===== config.mk =====
export PLATFORM = ihp-sg13g2
export DESIGN_NAME = conv_window_scheduler
export DESIGN_NICKNAME = d
export VERILOG_FILES = /design/src/rtl/conv_window_scheduler.sv
export SDC_FILE = /design/constraint.sdc
export NUM_CORES = 1
export LEC_CHECK = 0
export BUFFER_PORTS_ARGS = -buffer_cell sg13g2_buf_1
export CORE_ASPECT_RATIO = 0.7
export CORE_UTILIZATION = 25
export CTS_CLUSTER_DIAMETER = 200
export DETAILED_ROUTE_END_ITERATION = 16
export GPL_TIMING_DRIVEN = 0
export PLACE_DENSITY_LB_ADDON = 0.08
export SETUP_SLACK_MARGIN = 0.4
export SLEW_MARGIN = 30
export SYNTH_ARGS = -nofsm -noshare
export SYNTH_HDL_FRONTEND = slang
export SYNTH_SLANG_ARGS = --single-unit

===== constraint.sdc =====
create_clock -name clk -period 6.3 [get_ports clk]
set_clock_uncertainty 0.15 [all_clocks]
set_input_delay 0.315 -clock clk [delete_from_list [all_inputs] [get_ports clk]]
set_output_delay 0.315 -clock clk [all_outputs]
set_load 0.02 [all_outputs]

===== src/rtl/conv_window_scheduler.sv =====
// rtl/conv_window_scheduler.sv - sliding-window fetch/convolve/write sequencer for a KxK conv unit
module conv_window_scheduler #(
    parameter int IMG_W  = 32,
    parameter int IMG_H  = 32,
    parameter int K      = 5,
    parameter int DATA_W = 16,
    parameter int ADDR_W = 16
) (
    input  logic                  clk,
    input  logic                  rst_n,
    input  logic                  start,
    output logic                  busy,
    output logic                  done,
    output logic [ADDR_W-1:0]     in_addr,
    output logic                  in_re,
    input  logic [DATA_W-1:0]     in_data,
    output logic [K*K*DATA_W-1:0] window_flat,
    output logic                  conv_start,
    input  logic                  conv_finish,
    input  logic [DATA_W-1:0]     conv_result,
    output logic [ADDR_W-1:0]     out_addr,
    output logic [DATA_W-1:0]     out_data,
    output logic                  out_we
);

    localparam int CW = $clog2(K*K+1);
    localparam logic [CW-1:0]     LP_KK    = CW'(K*K);
    localparam logic [CW-1:0]     LP_K     = CW'(K);
    localparam logic [CW-1:0]     LP_KM1   = CW'(K-1);
    localparam logic [ADDR_W-1:0] LP_W     = ADDR_W'(IMG_W);
    localparam logic [ADDR_W-1:0] LP_OW    = ADDR_W'(IMG_W-K+1);
    localparam logic [ADDR_W-1:0] LP_OXMAX = ADDR_W'(IMG_W-K);
    localparam logic [ADDR_W-1:0] LP_OYMAX = ADDR_W'(IMG_H-K);

    // The whole input map must be addressable.
    if (64'(IMG_W) * 64'(IMG_H) > (64'd1 << ADDR_W)) begin : g_addr_chk
        $error("conv_window_scheduler: IMG_W*IMG_H does not fit in ADDR_W");
    end

    typedef enum logic [2:0] {
        S_IDLE, S_LOAD_FULL, S_LOAD_COL, S_CONV, S_WRITE, S_DONE
    } state_t;

    state_t             r_state;
    logic [ADDR_W-1:0]  r_ox, r_oy;
    logic [CW-1:0]      r_cnt;       // cycles spent in the current load state
    logic [CW-1:0]      r_rr, r_rc;  // window offset of the read currently on in_addr
    logic               r_pend;      // a read issued last cycle returns data this cycle
    logic [CW-1:0]      r_pr, r_pc;  // window offset that returning datum belongs to
    logic [DATA_W-1:0]  r_win [K*K];

    logic [CW-1:0]      w_nr, w_nc;
    logic [CW-1:0]      w_last;

    function automatic logic [ADDR_W-1:0] f_addr(input logic [ADDR_W-1:0] y,
                                                 input logic [ADDR_W-1:0] x);
        return y * LP_W + x;
    endfunction

    for (genvar gi = 0; gi < K*K; gi++) begin : g_flat
        assign window_flat[gi*DATA_W +: DATA_W] = r_win[gi];
    end

    // Next read offset: rows advance fastest, then columns (column-major fill).
    always_comb begin
        w_nr   = r_rr + CW'(1);
        w_nc   = r_rc;
        w_last = (r_state == S_LOAD_FULL) ? LP_KK : LP_K;
        if (r_rr == LP_KM1) begin
            w_nr = '0;
            w_nc = r_rc + CW'(1);
        end
    end

    // Main sequencer: fetch, window assembly, conv handshake and result write.
    always_ff @(posedge clk) begin
        if (!rst_n) begin
            r_state    <= S_IDLE;
            busy       <= 1'b0;
            done       <= 1'b0;
            in_re      <= 1'b0;
            in_addr    <= '0;
            conv_start <= 1'b0;
            out_addr   <= '0;
            out_data   <= '0;
            out_we     <= 1'b0;
            r_ox       <= '0;
            r_oy       <= '0;
            r_cnt      <= '0;
            r_rr       <= '0;
            r_rc       <= '0;
            r_pend     <= 1'b0;
            r_pr       <= '0;
            r_pc       <= '0;
            for (int i = 0; i < K*K; i++) r_win[i] <= '0;
        end else begin
            case (r_state)
                S_IDLE: begin
                    if (start) begin
                        r_state <= S_LOAD_FULL;
                        busy    <= 1'b1;
                        in_re   <= 1'b1;
                        in_addr <= '0;
                        r_ox    <= '0;
                        r_oy    <= '0;
                        r_rr    <= '0;
                        r_rc    <= '0;
                        r_cnt   <= '0;
                    end
                end
                S_LOAD_FULL, S_LOAD_COL: begin
                    if (r_pend) begin
                        for (int r = 0; r < K; r++) begin
                            if (r == int'(r_pr)) begin
                                if (r_state == S_LOAD_FULL) begin
                                    for (int c = 0; c < K; c++)
                                        if (c == int'(r_pc)) r_win[r*K+c] <= in_data;
                                end else begin
                                    for (int c = 0; c < K-1; c++)
                                        r_win[r*K+c] <= r_win[r*K+c+1];
                                    r_win[r*K+K-1] <= in_data;
                                end
                            end
                        end
                    end
                    r_pend <= in_re;
                    r_pr   <= r_rr;
                    r_pc   <= r_rc;
                    if (r_cnt == w_last) begin
                        in_re      <= 1'b0;
                        conv_start <= 1'b1;
                        r_state    <= S_CONV;
                    end else begin
                        r_cnt <= r_cnt + CW'(1);
                        if (r_cnt + CW'(1) < w_last) begin
                            r_rr    <= w_nr;
                            r_rc    <= w_nc;
                            in_re   <= 1'b1;
                            in_addr <= f_addr(r_oy + ADDR_W'(w_nr), r_ox + ADDR_W'(w_nc));
                        end else begin
                            in_re <= 1'b0;
                        end
                    end
                end
                S_CONV: begin
                    if (conv_finish) begin
                        conv_start <= 1'b0;
                        out_data   <= conv_result;
                        out_addr   <= r_oy * LP_OW + r_ox;
                        out_we     <= 1'b1;
                        r_state    <= S_WRITE;
                    end
                end
                S_WRITE: begin
                    out_we <= 1'b0;
                    r_rr   <= '0;
                    r_cnt  <= '0;
                    if (r_ox < LP_OXMAX) begin
                        r_ox    <= r_ox + ADDR_W'(1);
                        r_rc    <= LP_KM1;
                        in_re   <= 1'b1;
                        in_addr <= f_addr(r_oy, r_ox + ADDR_W'(K));
                        r_state <= S_LOAD_COL;
                    end else begin
                        r_ox <= '0;
                        if (r_oy < LP_OYMAX) begin
                            r_oy    <= r_oy + ADDR_W'(1);
                            r_rc    <= '0;
                            in_re   <= 1'b1;
                            in_addr <= f_addr(r_oy + ADDR_W'(1), '0);
                            r_state <= S_LOAD_FULL;
                        end else begin
                            done    <= 1'b1;
                            r_state <= S_DONE;
                        end
                    end
                end
                S_DONE: begin
                    done    <= 1'b0;
                    busy    <= 1'b0;
                    r_state <= S_IDLE;
                end
                default: r_state <= S_IDLE;
            endcase
        end
    end

endmodule


### Word-level counts from Yosys, hierarchy flattened

Memories as Yosys holds them, arrays and structs flattened.
Index checks and enable logic that the tools add are counted.

| operators by class | value |
|---|---|
| $add $sub $neg | 11 |
| multiply operators | 1 |
| $lt $le $gt $ge | 3 |
| equality and inequality tests | 24 |
| mux-type cells | 258 |
| bitwise logic cells | 50 |
| reduce and logical (&&, ||, !) cells | 22 |

Operators with widths:

| cell | number |
|---|---|
| 16-bit two-way mux | 58 |
| 1-bit two-way mux | 172 |
| 16-bit case mux with 2 select lines | 2 |
| 5-bit two-way mux | 11 |
| 1-bit OR | 50 |
| 16-bit adder | 3 |
| 16-bit case mux with 3 select lines | 1 |
| 5-bit case mux with 3 select lines | 3 |
| 16-bit by 1-bit adder with 16-bit output (second input constant) | 2 |
| 16-bit by 5-bit < comparator with 1-bit output (second input constant) | 2 |
| 3-bit by 5-bit equality test with 1-bit output (first input constant) | 4 |
| 16-bit by 3-bit adder with 16-bit output (second input constant) | 1 |
| 16-bit by 5-bit adder with 16-bit output | 1 |
| 16-bit by 3-bit multiplier with 14-bit output (second input constant) | 1 |
| 2-bit != test (second input constant) | 8 |
| 5-bit by 1-bit adder with 5-bit output (second input constant) | 3 |
| 3-bit two-way mux | 5 |
| 3-bit AND reduction | 5 |
| 3-bit case mux with 4 select lines | 1 |
| 11-bit by 5-bit adder with 11-bit output | 1 |
| 2-bit by 5-bit equality test with 1-bit output (first input constant) | 2 |
| 4-bit by 5-bit equality test with 1-bit output (first input constant) | 2 |
| 5-bit logical NOT | 2 |
| 2-bit nonzero test | 5 |
| other kinds (15) | 24 |

| storage, ports and cells | value |
|---|---|
| register bits | 114 |
| bits in writable memories | 400 |
| input port bits | 36 |
| output and inout port bits | 453 |
| logic and storage cells | 387 |
| memories kept | 1 |

Memory list:

| memory | depth | bits a word | rd ports | clocked after memory_dff | wr ports | RTL line | source |
|---|---|---|---|---|---|---|---|
| r_win | 25 | 16 | 25 | 0 | 25 | 50 | `logic [DATA_W-1:0] r_win [K*K];` |

### Longest topological paths before layout

Gate-level depths: netlist (run 1).

| depth | value |
|---|---|
| word-level depth | 10 |
| gate-level depth with buffers | 18 |
| mapped depth without buffers | 12 |

### Worst setup path after synthesis (run 1)

OpenSTA, ideal clock, no wires.

| path | value |
|---|---|
| path kind | reg-to-reg |
| start | reg r_rr[1] |
| end | reg in_addr[15] |
| library setup time | 128 ps |
| arrival | 2155 ps |
| required time | 6022 ps |
| setup slack | 3867 ps |
| stages on the path, launching flop included | 16 |
| path buffers | 3 |
| clock period less this slack | 2433 ps |
| cell sequence | dfrbpq_1 > buf_16 > nor3_2 > nand3_1 > a221oi_1 > a21oi_2 > a221oi_1 > nand3_1 > buf_2 > a221oi_1 > a221oi_1 > buf_4 > a21oi_2 > mux2_2 > a22oi_1 > a21oi_1 |

| on the way | value |
|---|---|
| longest elaborated chain between the ends | 7 |
| elaborated cells on any way between the ends | 10 |
| those cells by class | add/sub (4); eq/ne (1); mux (5) |

Ends and longest elaborated chain:

| item | RTL line | source |
|---|---|---|
| from (decl) | 47 | `logic [CW-1:0] r_rr, r_rc;` |
| from (signal assigned) | 136 | `r_rr <= w_nr;` |
| 5-bit by 1-bit adder with 5-bit output / 5-bit by 3-bit equality test with 1-bit output (equally long branches) | 66, 69 |  |
| 5-bit two-way mux | 69 | `if (r_rr == LP_KM1) begin` |
| 11-bit by 5-bit adder with 11-bit output / 16-bit by 5-bit adder with 16-bit output (equally long branches) | 139 | `in_addr <= f_addr(r_oy + ADDR_W'(w_nr), r_ox + ADDR_W'(w_nc));` |
| 16-bit adder (*) | 57 | `return y * LP_W + x;` |
| 16-bit two-way mux (*) | 135 | `if (r_cnt + CW'(1) < w_last) begin` |
| 16-bit two-way mux (*) | 129 | `if (r_cnt == w_last) begin` |
| 16-bit case mux with 3 select lines (*) | 97 | `case (r_state)` |
| to (signal assigned) | 139 |  |
| to (signal assigned) | 162 | `in_addr <= f_addr(r_oy, r_ox + ADDR_W'(K));` |
| to (signal assigned) | 170 | `in_addr <= f_addr(r_oy + ADDR_W'(1), '0);` |
| to (decl) | 14 | `output logic [ADDR_W-1:0] in_addr,` |

Mark *: on every way between the ends. The rest lies on a longest branch, timed or not. The select of a mux whose other input is x is not followed.
A chain may end at the register's enable or synchronous reset.

==> impl_metrics.py, run 1 <==
metrics = {
    "run_status": {
        "outcome": "finished with violations",
        "violations": "max-fanout violations",
    },
    "global_route": {
        "grt_pass1_vias": 26600,
        "grt_pass1_wl_um": 237000,
        "grt_overflow": 0,
        "grt_max_degree": 17,
        "groute.usage.overall_pct": 9.88,
        "grt_antenna_before_repair": 3,
    },
    "sta": {
        "slew_headroom_pct": 73.2,
        "tns_ns": 0,
        "fin_crit_sh_pct": 50.9,
        "fin_ws_ns": 3.09,
        "drv_slew": 0,
        "finalHoldViolCount": 0,
        "drv_fanout": 1,
        "rsz0062_at_grt": "false",
        "hold-worst-slack_ns": 0.0976,
        "period_needed_ns": 3.21,
        "setup_viol": 0,
        "fmaxAchievable_mhz": 312,
        "worstMarginPinSlew_ns": 0.673,
    },
    "run": {
        "cap_violations": 0,
    },
    "synthesis": {
        "ys_seq_area_share_pct": 52.5,
        "syn_area_per_cell_sq_um": 16.0,
        "synthesis.area_sq_um": 46900,
        "yosysMostFrequentCell": "dfrbpq_1",
        "yosysTopAreaCell": "dfrbpq_1",
        "ys_seq_elements": 503,
        "yosysTopAreaCellShare_pct": 52.5,
        "synthFlopType": "dfrbpq_1",
        "synth.distinct_cells": 40,
        "synthTopCellsByArea": "dfrbpq_1 (53%), a21oi_1 (8.6%), o21ai_1 (7.5%)",
        "synth_common_cells": "dfrbpq_1 (503), a21oi_1 (446), o21ai_1 (386)",
        "ys_warn_count": 1,
        "synth_cells": 2934,
    },
    "finish": {
        "n_fill_cell": 12600,
        "diodes": 0,
        "drive_gt1_share_pct": 3.19,
        "finalNetCount": 4302,
        "multi_input_area_sq_um": 19100,
        "area_growth_pct": 27.5,
        "regArea_sq_um": 24600,
    },
    "clock_tree": {
        "clkSinkCount": 503,
        "post_cts.repair.setup_buffers": 0,
        "cts_max_level": 4,
        "clock_latency_ns": 0.35,
        "numCtsBuffers": 80,
        "cts_root_buf": "buf_16",
        "ctsResizeCount": 0,
        "cts_tree": "done",
        "path_clk_slew_ns": 0.03,
        "cts_buffer_depth": 3,
    },
    "routing": {
        "detail_route.wl_per_cell_um": 40.3,
        "routed-wl-metal4_um": 1620,
        "vias": 24900,
        "postRouteAntennaNets": 0,
        "drt_first_iter_violations": 1249,
        "metal3_length_um": 94700,
        "drtPass1Iterations": 5,
        "drc": 0,
        "metal2Wirelength_um": 75300,
        "post_drt_via_cell_ratio": 5.84,
        "wl_um": 172000,
    },
    "worst_setup_path": {
        "cp_data_arrival_time_ns": 3.28,
        "start_kind": "flop",
        "end_kind": "flop",
        "crit_path_start": "r_state[2]$_SDFFE_PN0P_",
        "worstPathRequired_ns": 6.37,
        "crit_fanout": 8,
        "worstSetupPathType": "reg2reg",
        "r2r-start": "r_state[2]$_SDFFE_PN0P_",
    },
    "floorplan": {
        "rows": 95,
        "tap_cells": 0,
        "start_util_pct": 25.3,
        "die_y_um": 397,
        "die_area_sq_um": 220000,
        "die_w_um": 553,
        "core_area_sq_um": 186000,
        "io_pins": 489,
    },
    "pwr": {
        "ir_worst_vdd_v": 0.00252,
        "power-per-cell-area_nw_per_um2": 142,
        "leakage_nw": 8080,
    },
    "placement": {
        "pre_cts_slack_ns": 2.83,
        "gp_congestion": 0.503,
        "hpwl_um": 141000,
        "io_buffers": 487,
    },
    "hold_path": {
        "hp-class": "in2reg",
        "worstHoldStart": "in_data[13]",
    },
}
[critical path, stage by stage (launching register included)]
cell      delay [ns]
dfrbpq_1        0.16
buf_1           0.08
buf_1           0.14
nor2_1          0.19
nand2_1         0.26
nor3_1          0.20
nor2b_1         0.22
and2_1          0.14
a21oi_1         0.34
o21ai_1         0.25
buf_1           0.25
buf_1           0.20
buf_1           0.28
mux2_1          0.23
[state kept, by name, summed over array words and instances, names as in the netlist, 5 cells and up]
signal / flops
out_data: 16
out_addr: 16
r_oy: 16
r_rc: 5
r_cnt: 5
in_addr: 16
r_rr: 5
r_pc: 5
r_win: 400
r_ox: 5
r_pr: 5
[layout by cell type (no fill, tap or decap), types with 23 or more instances in the layout]
master and n:
nor3_1 54, nor2_1 293, a22oi_1 42, mux2_1 56, dfrbpq_1 503, inv_1 50, buf_16 88, nand2_1 229
a21oi_1 446, nand3_1 307, buf_1 998, nand2b_1 24, tiehi 503, a221oi_1 23, and2_1 25, xnor2_1 43
a21o_1 24, o21ai_1 386
[routing by layer]
metal   vias to the layer above  track usage (%)  share of wire [%]
Metal5                        -                0              0.054
Metal4                       12           0.0373               0.94
Metal3                      306             19.9                 55
Metal2                    11800             19.4                 44
Metal1                    12800                -                  -
[path summary, 6_finish.rpt]
path | end | slack [ns] | cells past startpoint
worst max register to register | r_win[21][15]$_SDFFCE_PN0P_ | 3.09 | 13
worst min register to register | r_win[0][8]$_SDFFCE_PN0P_ | 0.14 | 2
worst max-delay path | r_win[21][15]$_SDFFCE_PN0P_ | 3.09 | 13
worst min-delay path | r_win[24][13]$_DFFE_PP_ | 0.1 | 3
[cell type report]
type | count | area share (%)
Multi-Input combinational cell | 2068 | 31.9
Clock buffer | 81 | 6.14
Buffer | 310 | 4.82
Inverter | 52 | 0.488
Clock inverter | 1 | 0.00910
Timing Repair Buffer | 748 | 9.32
Sequential cell | 503 | 41.2
Tie cell | 503 | 6.10
[cells by family (layout without fill, tap and decap cells)]
logic type / count (synthesis) / after routing / synth area share, %
other: 1 / 503 / 0.0155
xor gates and xnor gates: 53 / 53 / 1.64
DFF: 503 / 503 / 52.5
and+or+nand+nor: 1035 / 1035 / 18.4
AOI/OAI and AO/OA: 923 / 923 / 18.5
muxes: 57 / 57 / 2.21
buffers and inverters: 362 / 1192 / 6.76
[through the flow]
stage          power [mW]  utilization [%]  std cells  area, sq um
2_1_floorplan        5.11                -       3436        50600
3_3_place_gp         5.52             29.1       3923        54100
3_5_place_dp         5.59             30.1       4168        55900
4_1_cts              8.56             32.2       4266        59800
5_1_grt              8.79             32.2       4266        59800
6_report             8.50             32.2       4266        59800
[power by group]
| part | internal, mW | switching, mW |
|---|---|---|
| clock network | 1.87 | 1.08 |
| logic | 0.287 | 0.715 |
| registers | 4.48 | 0.0564 |
[what timing repair did]
item / in CTS / in global routing
hold buffers: 16 / 0
endpoints found under the hold margin: 16 / 0
endpoints found under the setup margin: 0 / 0
(Power assumes the default switching activity.)
==> run 2, diff against run 1 <==
--- a/config.mk
+++ b/config.mk
@@ -5,6 +5,7 @@
 export SDC_FILE = /design/constraint.sdc
 export NUM_CORES = 1
 export LEC_CHECK = 0
+export ABC_AREA = 1
 export BUFFER_PORTS_ARGS = -buffer_cell sg13g2_buf_1
 export CORE_ASPECT_RATIO = 0.7
 export CORE_UTILIZATION = 25
==> constraint.sdc (replaced) <==
create_clock -name clk -period 2.88 [get_ports clk]
set_clock_uncertainty 0.15 [all_clocks]
set_input_delay 0.144 -clock clk [delete_from_list [all_inputs] [get_ports clk]]
set_output_delay 0.144 -clock clk [all_outputs]
set_load 0.02 [all_outputs]
==> run 2 against run 1 <==
Compared with the run above: the flow still finishes with violations (max-fanout violations); register-to-register slack lost 2.9 ns; routed wire length down 7.7%; cell count grew 0.98%; hold slack better by 0.012 ns; final area is 3.1% lower; sequential power rose by 130%; critical endpoint is now in_addr[2]$_SDFFE_PN0P_; clock power increased by 120%; count of clock-buffer cells in the layout stayed put; critical path depth grew 16; die area decreased by 3.7%; sequential share of layout area rose by 1.3 points; setup slack got worse by 2.9 ns.
==> impl_metrics.py, run 2 <==
metrics = {
    "global_route": {
        "grt_pass1_wl_um": 216000,
        "groute.usage.overall_pct": 9.50,
        "grt_pass1_vias": 24300,
        "grt_overflow": 0,
        "grt_max_degree": 17,
        "grt_antenna_before_repair": 0,
    },
    "placement": {
        "dp.cells": 4136,
        "pre_cts_slack_ns": -0.403,
        "hpwl_um": 131000,
        "io_buffers": 471,
        "gp_congestion": 0.525,
        "place_area_sq_um": 53100,
    },
    "synthesis": {
        "synthFlopType": "dfrbpq_1",
        "yosysTopAreaCellShare_pct": 54.7,
        "synth_common_cells": "o21ai_1 (708), nand2_1 (576), dfrbpq_1 (503)",
        "ys_seq_elements": 503,
        "yosysMostFrequentCell": "o21ai_1",
        "ys_warn_count": 1,
        "synthTopCellsByArea": "dfrbpq_1 (55%), o21ai_1 (14%), nand2_1 (9.3%)",
        "synth.distinct_cells": 34,
        "yosysTopAreaCell": "dfrbpq_1",
        "ys_seq_area_share_pct": 54.7,
        "syn_area_per_cell_sq_um": 14.9,
        "synthesis.area_sq_um": 45100,
        "synth_cells": 3034,
    },
    "worst_setup_path": {
        "cp_data_arrival_time_ns": 2.76,
        "crit_fanout": 3,
        "worstSetupPathType": "reg2reg",
        "start_kind": "flop",
        "worstPathRequired_ns": 2.95,
        "crit_top_cell": "buf_1",
        "max_stage_delay_ns": 0.19,
        "critPathBufInv": 22,
        "cpMaxStageDelayCell": "dfrbpq_2",
        "end_kind": "flop",
        "critical_path.top_delay_family": "buffers and inverters",
    },
    "clock_tree": {
        "cts_root_buf": "buf_16",
        "cts_tree": "done",
        "clock_latency_ns": 0.34,
        "numCtsBuffers": 80,
        "cts_max_level": 4,
        "clkSinkCount": 503,
        "cts_buffer_depth": 3,
        "path_clk_slew_ns": 0.03,
    },
    "floorplan": {
        "die_y_um": 390,
        "rows": 93,
        "die_area_sq_um": 212000,
        "tap_cells": 0,
        "die_w_um": 542,
        "start_util_pct": 25.3,
        "io_pins": 489,
        "core_area_sq_um": 178000,
    },
    "sta": {
        "fin_ws_ns": 0.182,
        "period_needed_ns": 2.70,
        "slew_headroom_pct": 79.6,
        "rsz0062_at_grt": "true",
        "finalHoldViolCount": 0,
        "setup_viol": 0,
        "drv_slew": 0,
        "fmaxAchievable_mhz": 371,
        "fin_crit_sh_pct": 93.7,
        "worstMarginPinSlew_ns": 0.512,
        "drv_fanout": 1,
    },
    "finish": {
        "area_growth_pct": 28.6,
        "n_fill_cell": 12100,
        "finalNetCount": 4344,
        "final_cell_mix": "buf_1 (818), o21ai_1 (708), nand2_1 (561)",
        "largest_register_ffs": 400,
        "drive_gt1_share_pct": 5.15,
        "fin_util_pct": 32.5,
        "postLayoutCellArea_sq_um": 57900,
        "diodes": 0,
        "fin_cells": 4308,
        "regMostFlops": "r_win",
        "mostFrequentLayoutCell": "buf_1",
    },
    "hold_path": {
        "hp-class": "in2reg",
    },
    "routing": {
        "drc": 0,
        "drtPass1Iterations": 4,
        "detail_route.wl_per_cell_um": 36.8,
        "drt_first_iter_violations": 715,
        "postRouteAntennaNets": 0,
        "post_drt_via_cell_ratio": 5.25,
        "vias": 22600,
        "wl_um": 159000,
    },
    "pwr": {
        "p_sw_share_pct": 23.6,
        "p_int_mw": 15.1,
        "power_frac_comb_pct": 15.2,
        "total_power_mw": 19.8,
        "ir_worst_vdd_v": 0.00797,
        "leakage_nw": 7700,
        "clock_power_share_pct": 32.6,
        "seqPwrFrac_pct": 52.2,
        "power-per-cell-area_nw_per_um2": 342,
        "power.switching_mw": 4.68,
    },
    "run_status": {
        "outcome": "finished with violations",
        "violations": "max-fanout violations",
    },
    "run": {
        "cap_violations": 0,
    },
}
-- run 2: cell count changes after synthesis, sizes merged, moves of 15 or more --
cell and delta:
a21oi -247, mux2 -57, a22oi -21, buf -101, a21o -15, o21ai +322
or2 -21, inv +413, a221oi -19, nand3 -254, nand2 +350, nor2 -167
nand4 -15, and2 -20
-- run 2: final timing paths --
path                                    to  cells after the start  slack [ns]                     start
setup / recovery   in_addr[2]$_SDFFE_PN0P_                     29        0.18      r_rr[3]$_SDFFE_PN0P_
hold / removal      r_win[17][9]$_DFFE_PP_                      3        0.11                in_data[9]
setup reg to reg   in_addr[2]$_SDFFE_PN0P_                     29        0.18      r_rr[3]$_SDFFE_PN0P_
hold reg to reg   out_data[6]$_SDFFE_PN0P_                      2        0.13  out_data[6]$_SDFFE_PN0P_
-- run 2: per-stage QoR --
step           hold slack [ns]  TNS, ns
2_1_floorplan            0.115        0
3_3_place_gp             0.124   -18.57
3_5_place_dp             0.126   -36.86
4_1_cts                 0.0271        0
5_1_grt                 0.0465        0
6_report                 0.110        0
-- run 2: cell families after synthesis --
| kind of cell | share of synthesized area, % |
|---|---|
| buffers and inverters | 9.66 |
| AO/OA/AOI/OAI | 19.2 |
| flip-flops | 54.7 |
| XOR/XNOR | 1.74 |
| other | 0.0161 |
| AND/OR/NAND/NOR | 14.7 |
-- run 2: power by group through the flow --
stage / Clock (mW) / Sequential (mW) / Combinational [mW]
3_5_place_dp: 0 / 10.4 / 2.81
4_1_cts: 6.53 / 10.4 / 2.93
6_report: 6.46 / 10.4 / 3.02
5_1_grt: 6.81 / 10.4 / 3.35
3_3_place_gp: 0 / 10.4 / 2.70
2_1_floorplan: 0 / 10.6 / 1.47
-- run 2: worst min-delay path, stage by stage --
cell	delay (ns)
buf_1	0.22
a22oi_1	0.14
o21ai_1	0.05
-- run 2: layout make-up --
class | count | area (sq um) | area share, %
plain buffers | 209 | 1820 | 3.14
clock buffers | 81 | 3670 | 6.34
clock inverters | 1 | 5.44 | 0.00939
inverters | 465 | 2610 | 4.50
multi-input cells | 1856 | 16200 | 28.0
flip-flops and latches | 503 | 24600 | 42.5
tie cells | 503 | 3650 | 6.30
repair buffers | 690 | 5310 | 9.16
-- run 2: what timing repair did --
action | in CTS | in global routing
gates resized for setup | 19 | 78
hold buffers | 18 | 0
pin swaps | 20 | 35
setup endpoints to repair | 391 | 206
hold endpoints to repair | 18 | 0
setup buffers | 49 | 23
-- run 2: routing by layer --
layer | track usage (%) | vias up | wire (um)
Metal1 | - | 12200 | -
Metal2 | 18.6 | 10300 | 70000
Metal3 | 19.1 | 179 | 87100
Metal4 | 0.0644 | 2 | 1250
Metal5 | 0.0382 | - | 179
==> run 3, diff against run 2 <==
--- a/config.mk
+++ b/config.mk
@@ -6,12 +6,12 @@
 export NUM_CORES = 1
 export LEC_CHECK = 0
 export ABC_AREA = 1
-export BUFFER_PORTS_ARGS = -buffer_cell sg13g2_buf_1
+export BUFFER_PORTS_ARGS = -buffer_cell sg13g2_buf_2
 export CORE_ASPECT_RATIO = 0.7
 export CORE_UTILIZATION = 25
 export CTS_CLUSTER_DIAMETER = 200
+export CTS_CLUSTER_SIZE = 5
 export DETAILED_ROUTE_END_ITERATION = 16
-export GPL_TIMING_DRIVEN = 0
 export PLACE_DENSITY_LB_ADDON = 0.08
 export SETUP_SLACK_MARGIN = 0.4
 export SLEW_MARGIN = 30
==> run 3 against run 2 <==
Compared with the run above: the flow still finishes with violations (max-fanout violations); hold slack improved by 0.021 ns; routed wire length decreased by 7.0%; first-iteration DRC count is 15% higher; total power rose by 12%; sequential power is essentially flat; largest cell class unchanged; largest power group unchanged; highest routed layer unchanged.
==> impl_metrics.py, run 3 (synthesis results as in run 2) <==
metrics = {
    "run_status": {
        "violations": "max-fanout violations",
        "outcome": "finished with violations",
    },
    "global_route": {
        "grtUsagemetal2_pct": 17.7,
        "grt_pass1_wl_um": 204000,
        "grt_max_degree": 17,
        "grt.busiest_layer": "Metal2",
        "grt_overflow": 0,
        "grt_use_metal3_pct": 17.6,
        "use_metal4_pct": 0,
        "grt_antenna_before_repair": 0,
        "groute.usage.overall_pct": 8.85,
        "grt_pass1_vias": 24200,
    },
    "pwr": {
        "seqPwrFrac_pct": 46.9,
        "p_int_mw": 17.4,
        "power-per-cell-area_nw_per_um2": 372,
        "power.switching_mw": 4.88,
        "clock_power_share_pct": 41.7,
        "leakage_nw": 7670,
        "p_sw_share_pct": 21.9,
        "ir_worst_vdd_v": 0.00633,
        "power_frac_comb_pct": 11.4,
    },
    "sta": {
        "setup_viol": 0,
        "drv_slew": 0,
        "worstMarginPinSlew_ns": 0.426,
        "slew_headroom_pct": 83.0,
        "hold-worst-slack_ns": 0.131,
        "fin_crit_sh_pct": 86.8,
        "rsz0062_at_grt": "true",
        "period_needed_ns": 2.50,
        "finalHoldViolCount": 0,
        "drv_fanout": 1,
        "fmaxAchievable_mhz": 400,
        "tns_ns": 0,
    },
    "clock_tree": {
        "clkSinkCount": 503,
        "cts_root_buf": "buf_16",
        "path_clk_slew_ns": 0.02,
        "cts_tree": "done",
        "clock_latency_ns": 0.38,
        "numCtsBuffers": 118,
        "cts_max_level": 4,
        "cts_buffer_depth": 3,
    },
    "routing": {
        "vias": 22500,
        "detail_route.wl_per_cell_um": 34.8,
        "postRouteAntennaNets": 0,
        "wl_um": 147000,
        "drtPass1Iterations": 4,
        "drc": 0,
        "post_drt_via_cell_ratio": 5.29,
        "drt_first_iter_violations": 822,
    },
    "worst_setup_path": {
        "crit_fanout": 4,
        "start_kind": "flop",
        "cp_data_arrival_time_ns": 2.61,
        "end_kind": "flop",
        "worstSetupPathType": "reg2reg",
        "reg2reg_slack_ns": 0.38,
        "worstPathRequired_ns": 2.98,
    },
    "placement": {
        "hpwl_um": 120000,
        "dp.cells": 4045,
        "io_buffers": 488,
        "gp_congestion": 0.527,
    },
    "floorplan": {
        "rows": 93,
        "io_pins": 489,
        "tap_cells": 0,
        "die_y_um": 390,
        "core_area_sq_um": 178000,
        "die_w_um": 542,
        "start_util_pct": 25.3,
        "die_area_sq_um": 212000,
    },
    "finish": {
        "largest_register_ffs": 400,
        "fin_cells": 4243,
        "mostFrequentLayoutCell": "o21ai_1",
        "drive_gt1_share_pct": 16.0,
        "final_cell_mix": "o21ai_1 (708), nand2_1 (564), tiehi (503)",
        "area_growth_pct": 32.8,
        "finalNetCount": 4269,
        "diodes": 0,
        "regMostFlops": "r_win",
    },
    "run": {
        "cap_violations": 0,
    },
    "hold_path": {
        "hp-class": "reg2reg",
    },
}
-- run 3: worst max-delay path, cell delays in order (launching register included) --
cell	delay, ns
dfrbpq_2	0.20
inv_8	0.03
nor3_2	0.14
nand4_1	0.26
xnor2_1	0.18
inv_2	0.06
nor2_2	0.04
o21ai_1	0.16
nand2_2	0.08
nand3_1	0.08
nand4_1	0.10
buf_2	0.12
nor3_2	0.15
nand3_1	0.15
nor3_2	0.16
nand3_1	0.15
nand2_2	0.05
nand3_1	0.08
a21oi_2	0.07
-- run 3: cell type report --
cell class | count | area [sq um]
clock buffers | 129 | 5850
clock inverters | 1 | 7.26
fillers | 12000 | 118000
inverters | 465 | 2570
multi-input cells | 1856 | 16200
flip-flops and latches | 503 | 24700
tie cells | 503 | 3650
repair buffers | 786 | 6940
-- run 3: path summary, 6_finish.rpt --
kind,from,end,depth (start not counted)
hold reg to reg,out_data[3]$_SDFFE_PN0P_,out_data[3]$_SDFFE_PN0P_,2
setup reg to reg,r_rr[2]$_SDFFE_PN0P_,in_addr[15]$_SDFFE_PN0P_,18
setup / recovery,r_rr[2]$_SDFFE_PN0P_,in_addr[15]$_SDFFE_PN0P_,18
hold / removal,out_data[3]$_SDFFE_PN0P_,out_data[3]$_SDFFE_PN0P_,2
-- run 3: routing by layer --
layer	wire length [um]	vias to the layer above
Metal3	79900	142
Metal5	4	-
Metal2	66500	10200
Metal1	-	12100
Metal4	990	2
-- run 3: power by group through the flow --
stage                     sequential, mW  combinational (mW)  clock (mW)
after floorplan                     10.6                1.47           0
final                               10.4                2.55        9.29
after global routing                10.5                2.89        9.71
after global placement              10.5                2.52           0
after CTS                           10.5                2.54        9.38
after detailed placement            10.5                2.50           0
-- run 3: repair_timing --
| action | 4_1_cts | 5_1_grt |
|---|---|---|
| endpoints found under the hold margin | 85 | 0 |
| hold buffers | 35 | 0 |
| setup endpoints to repair | 21 | 178 |
| setup buffers | 5 | 28 |
| gates resized for setup | 2 | 32 |
| pin swaps | 4 | 20 |
-- run 3: per-stage QoR --
step,util (%),worst slack (ns),area (sq um),power [mW]
6_report,33.6,0.379,59800,22.3
5_1_grt,33.6,0.273,59800,23.1
4_1_cts,33.4,0.372,59500,22.4
3_5_place_dp,29.8,0.204,53000,13.0
3_3_place_gp,29.8,0.198,53000,13.0
2_1_floorplan,-,0.652,48700,12.0
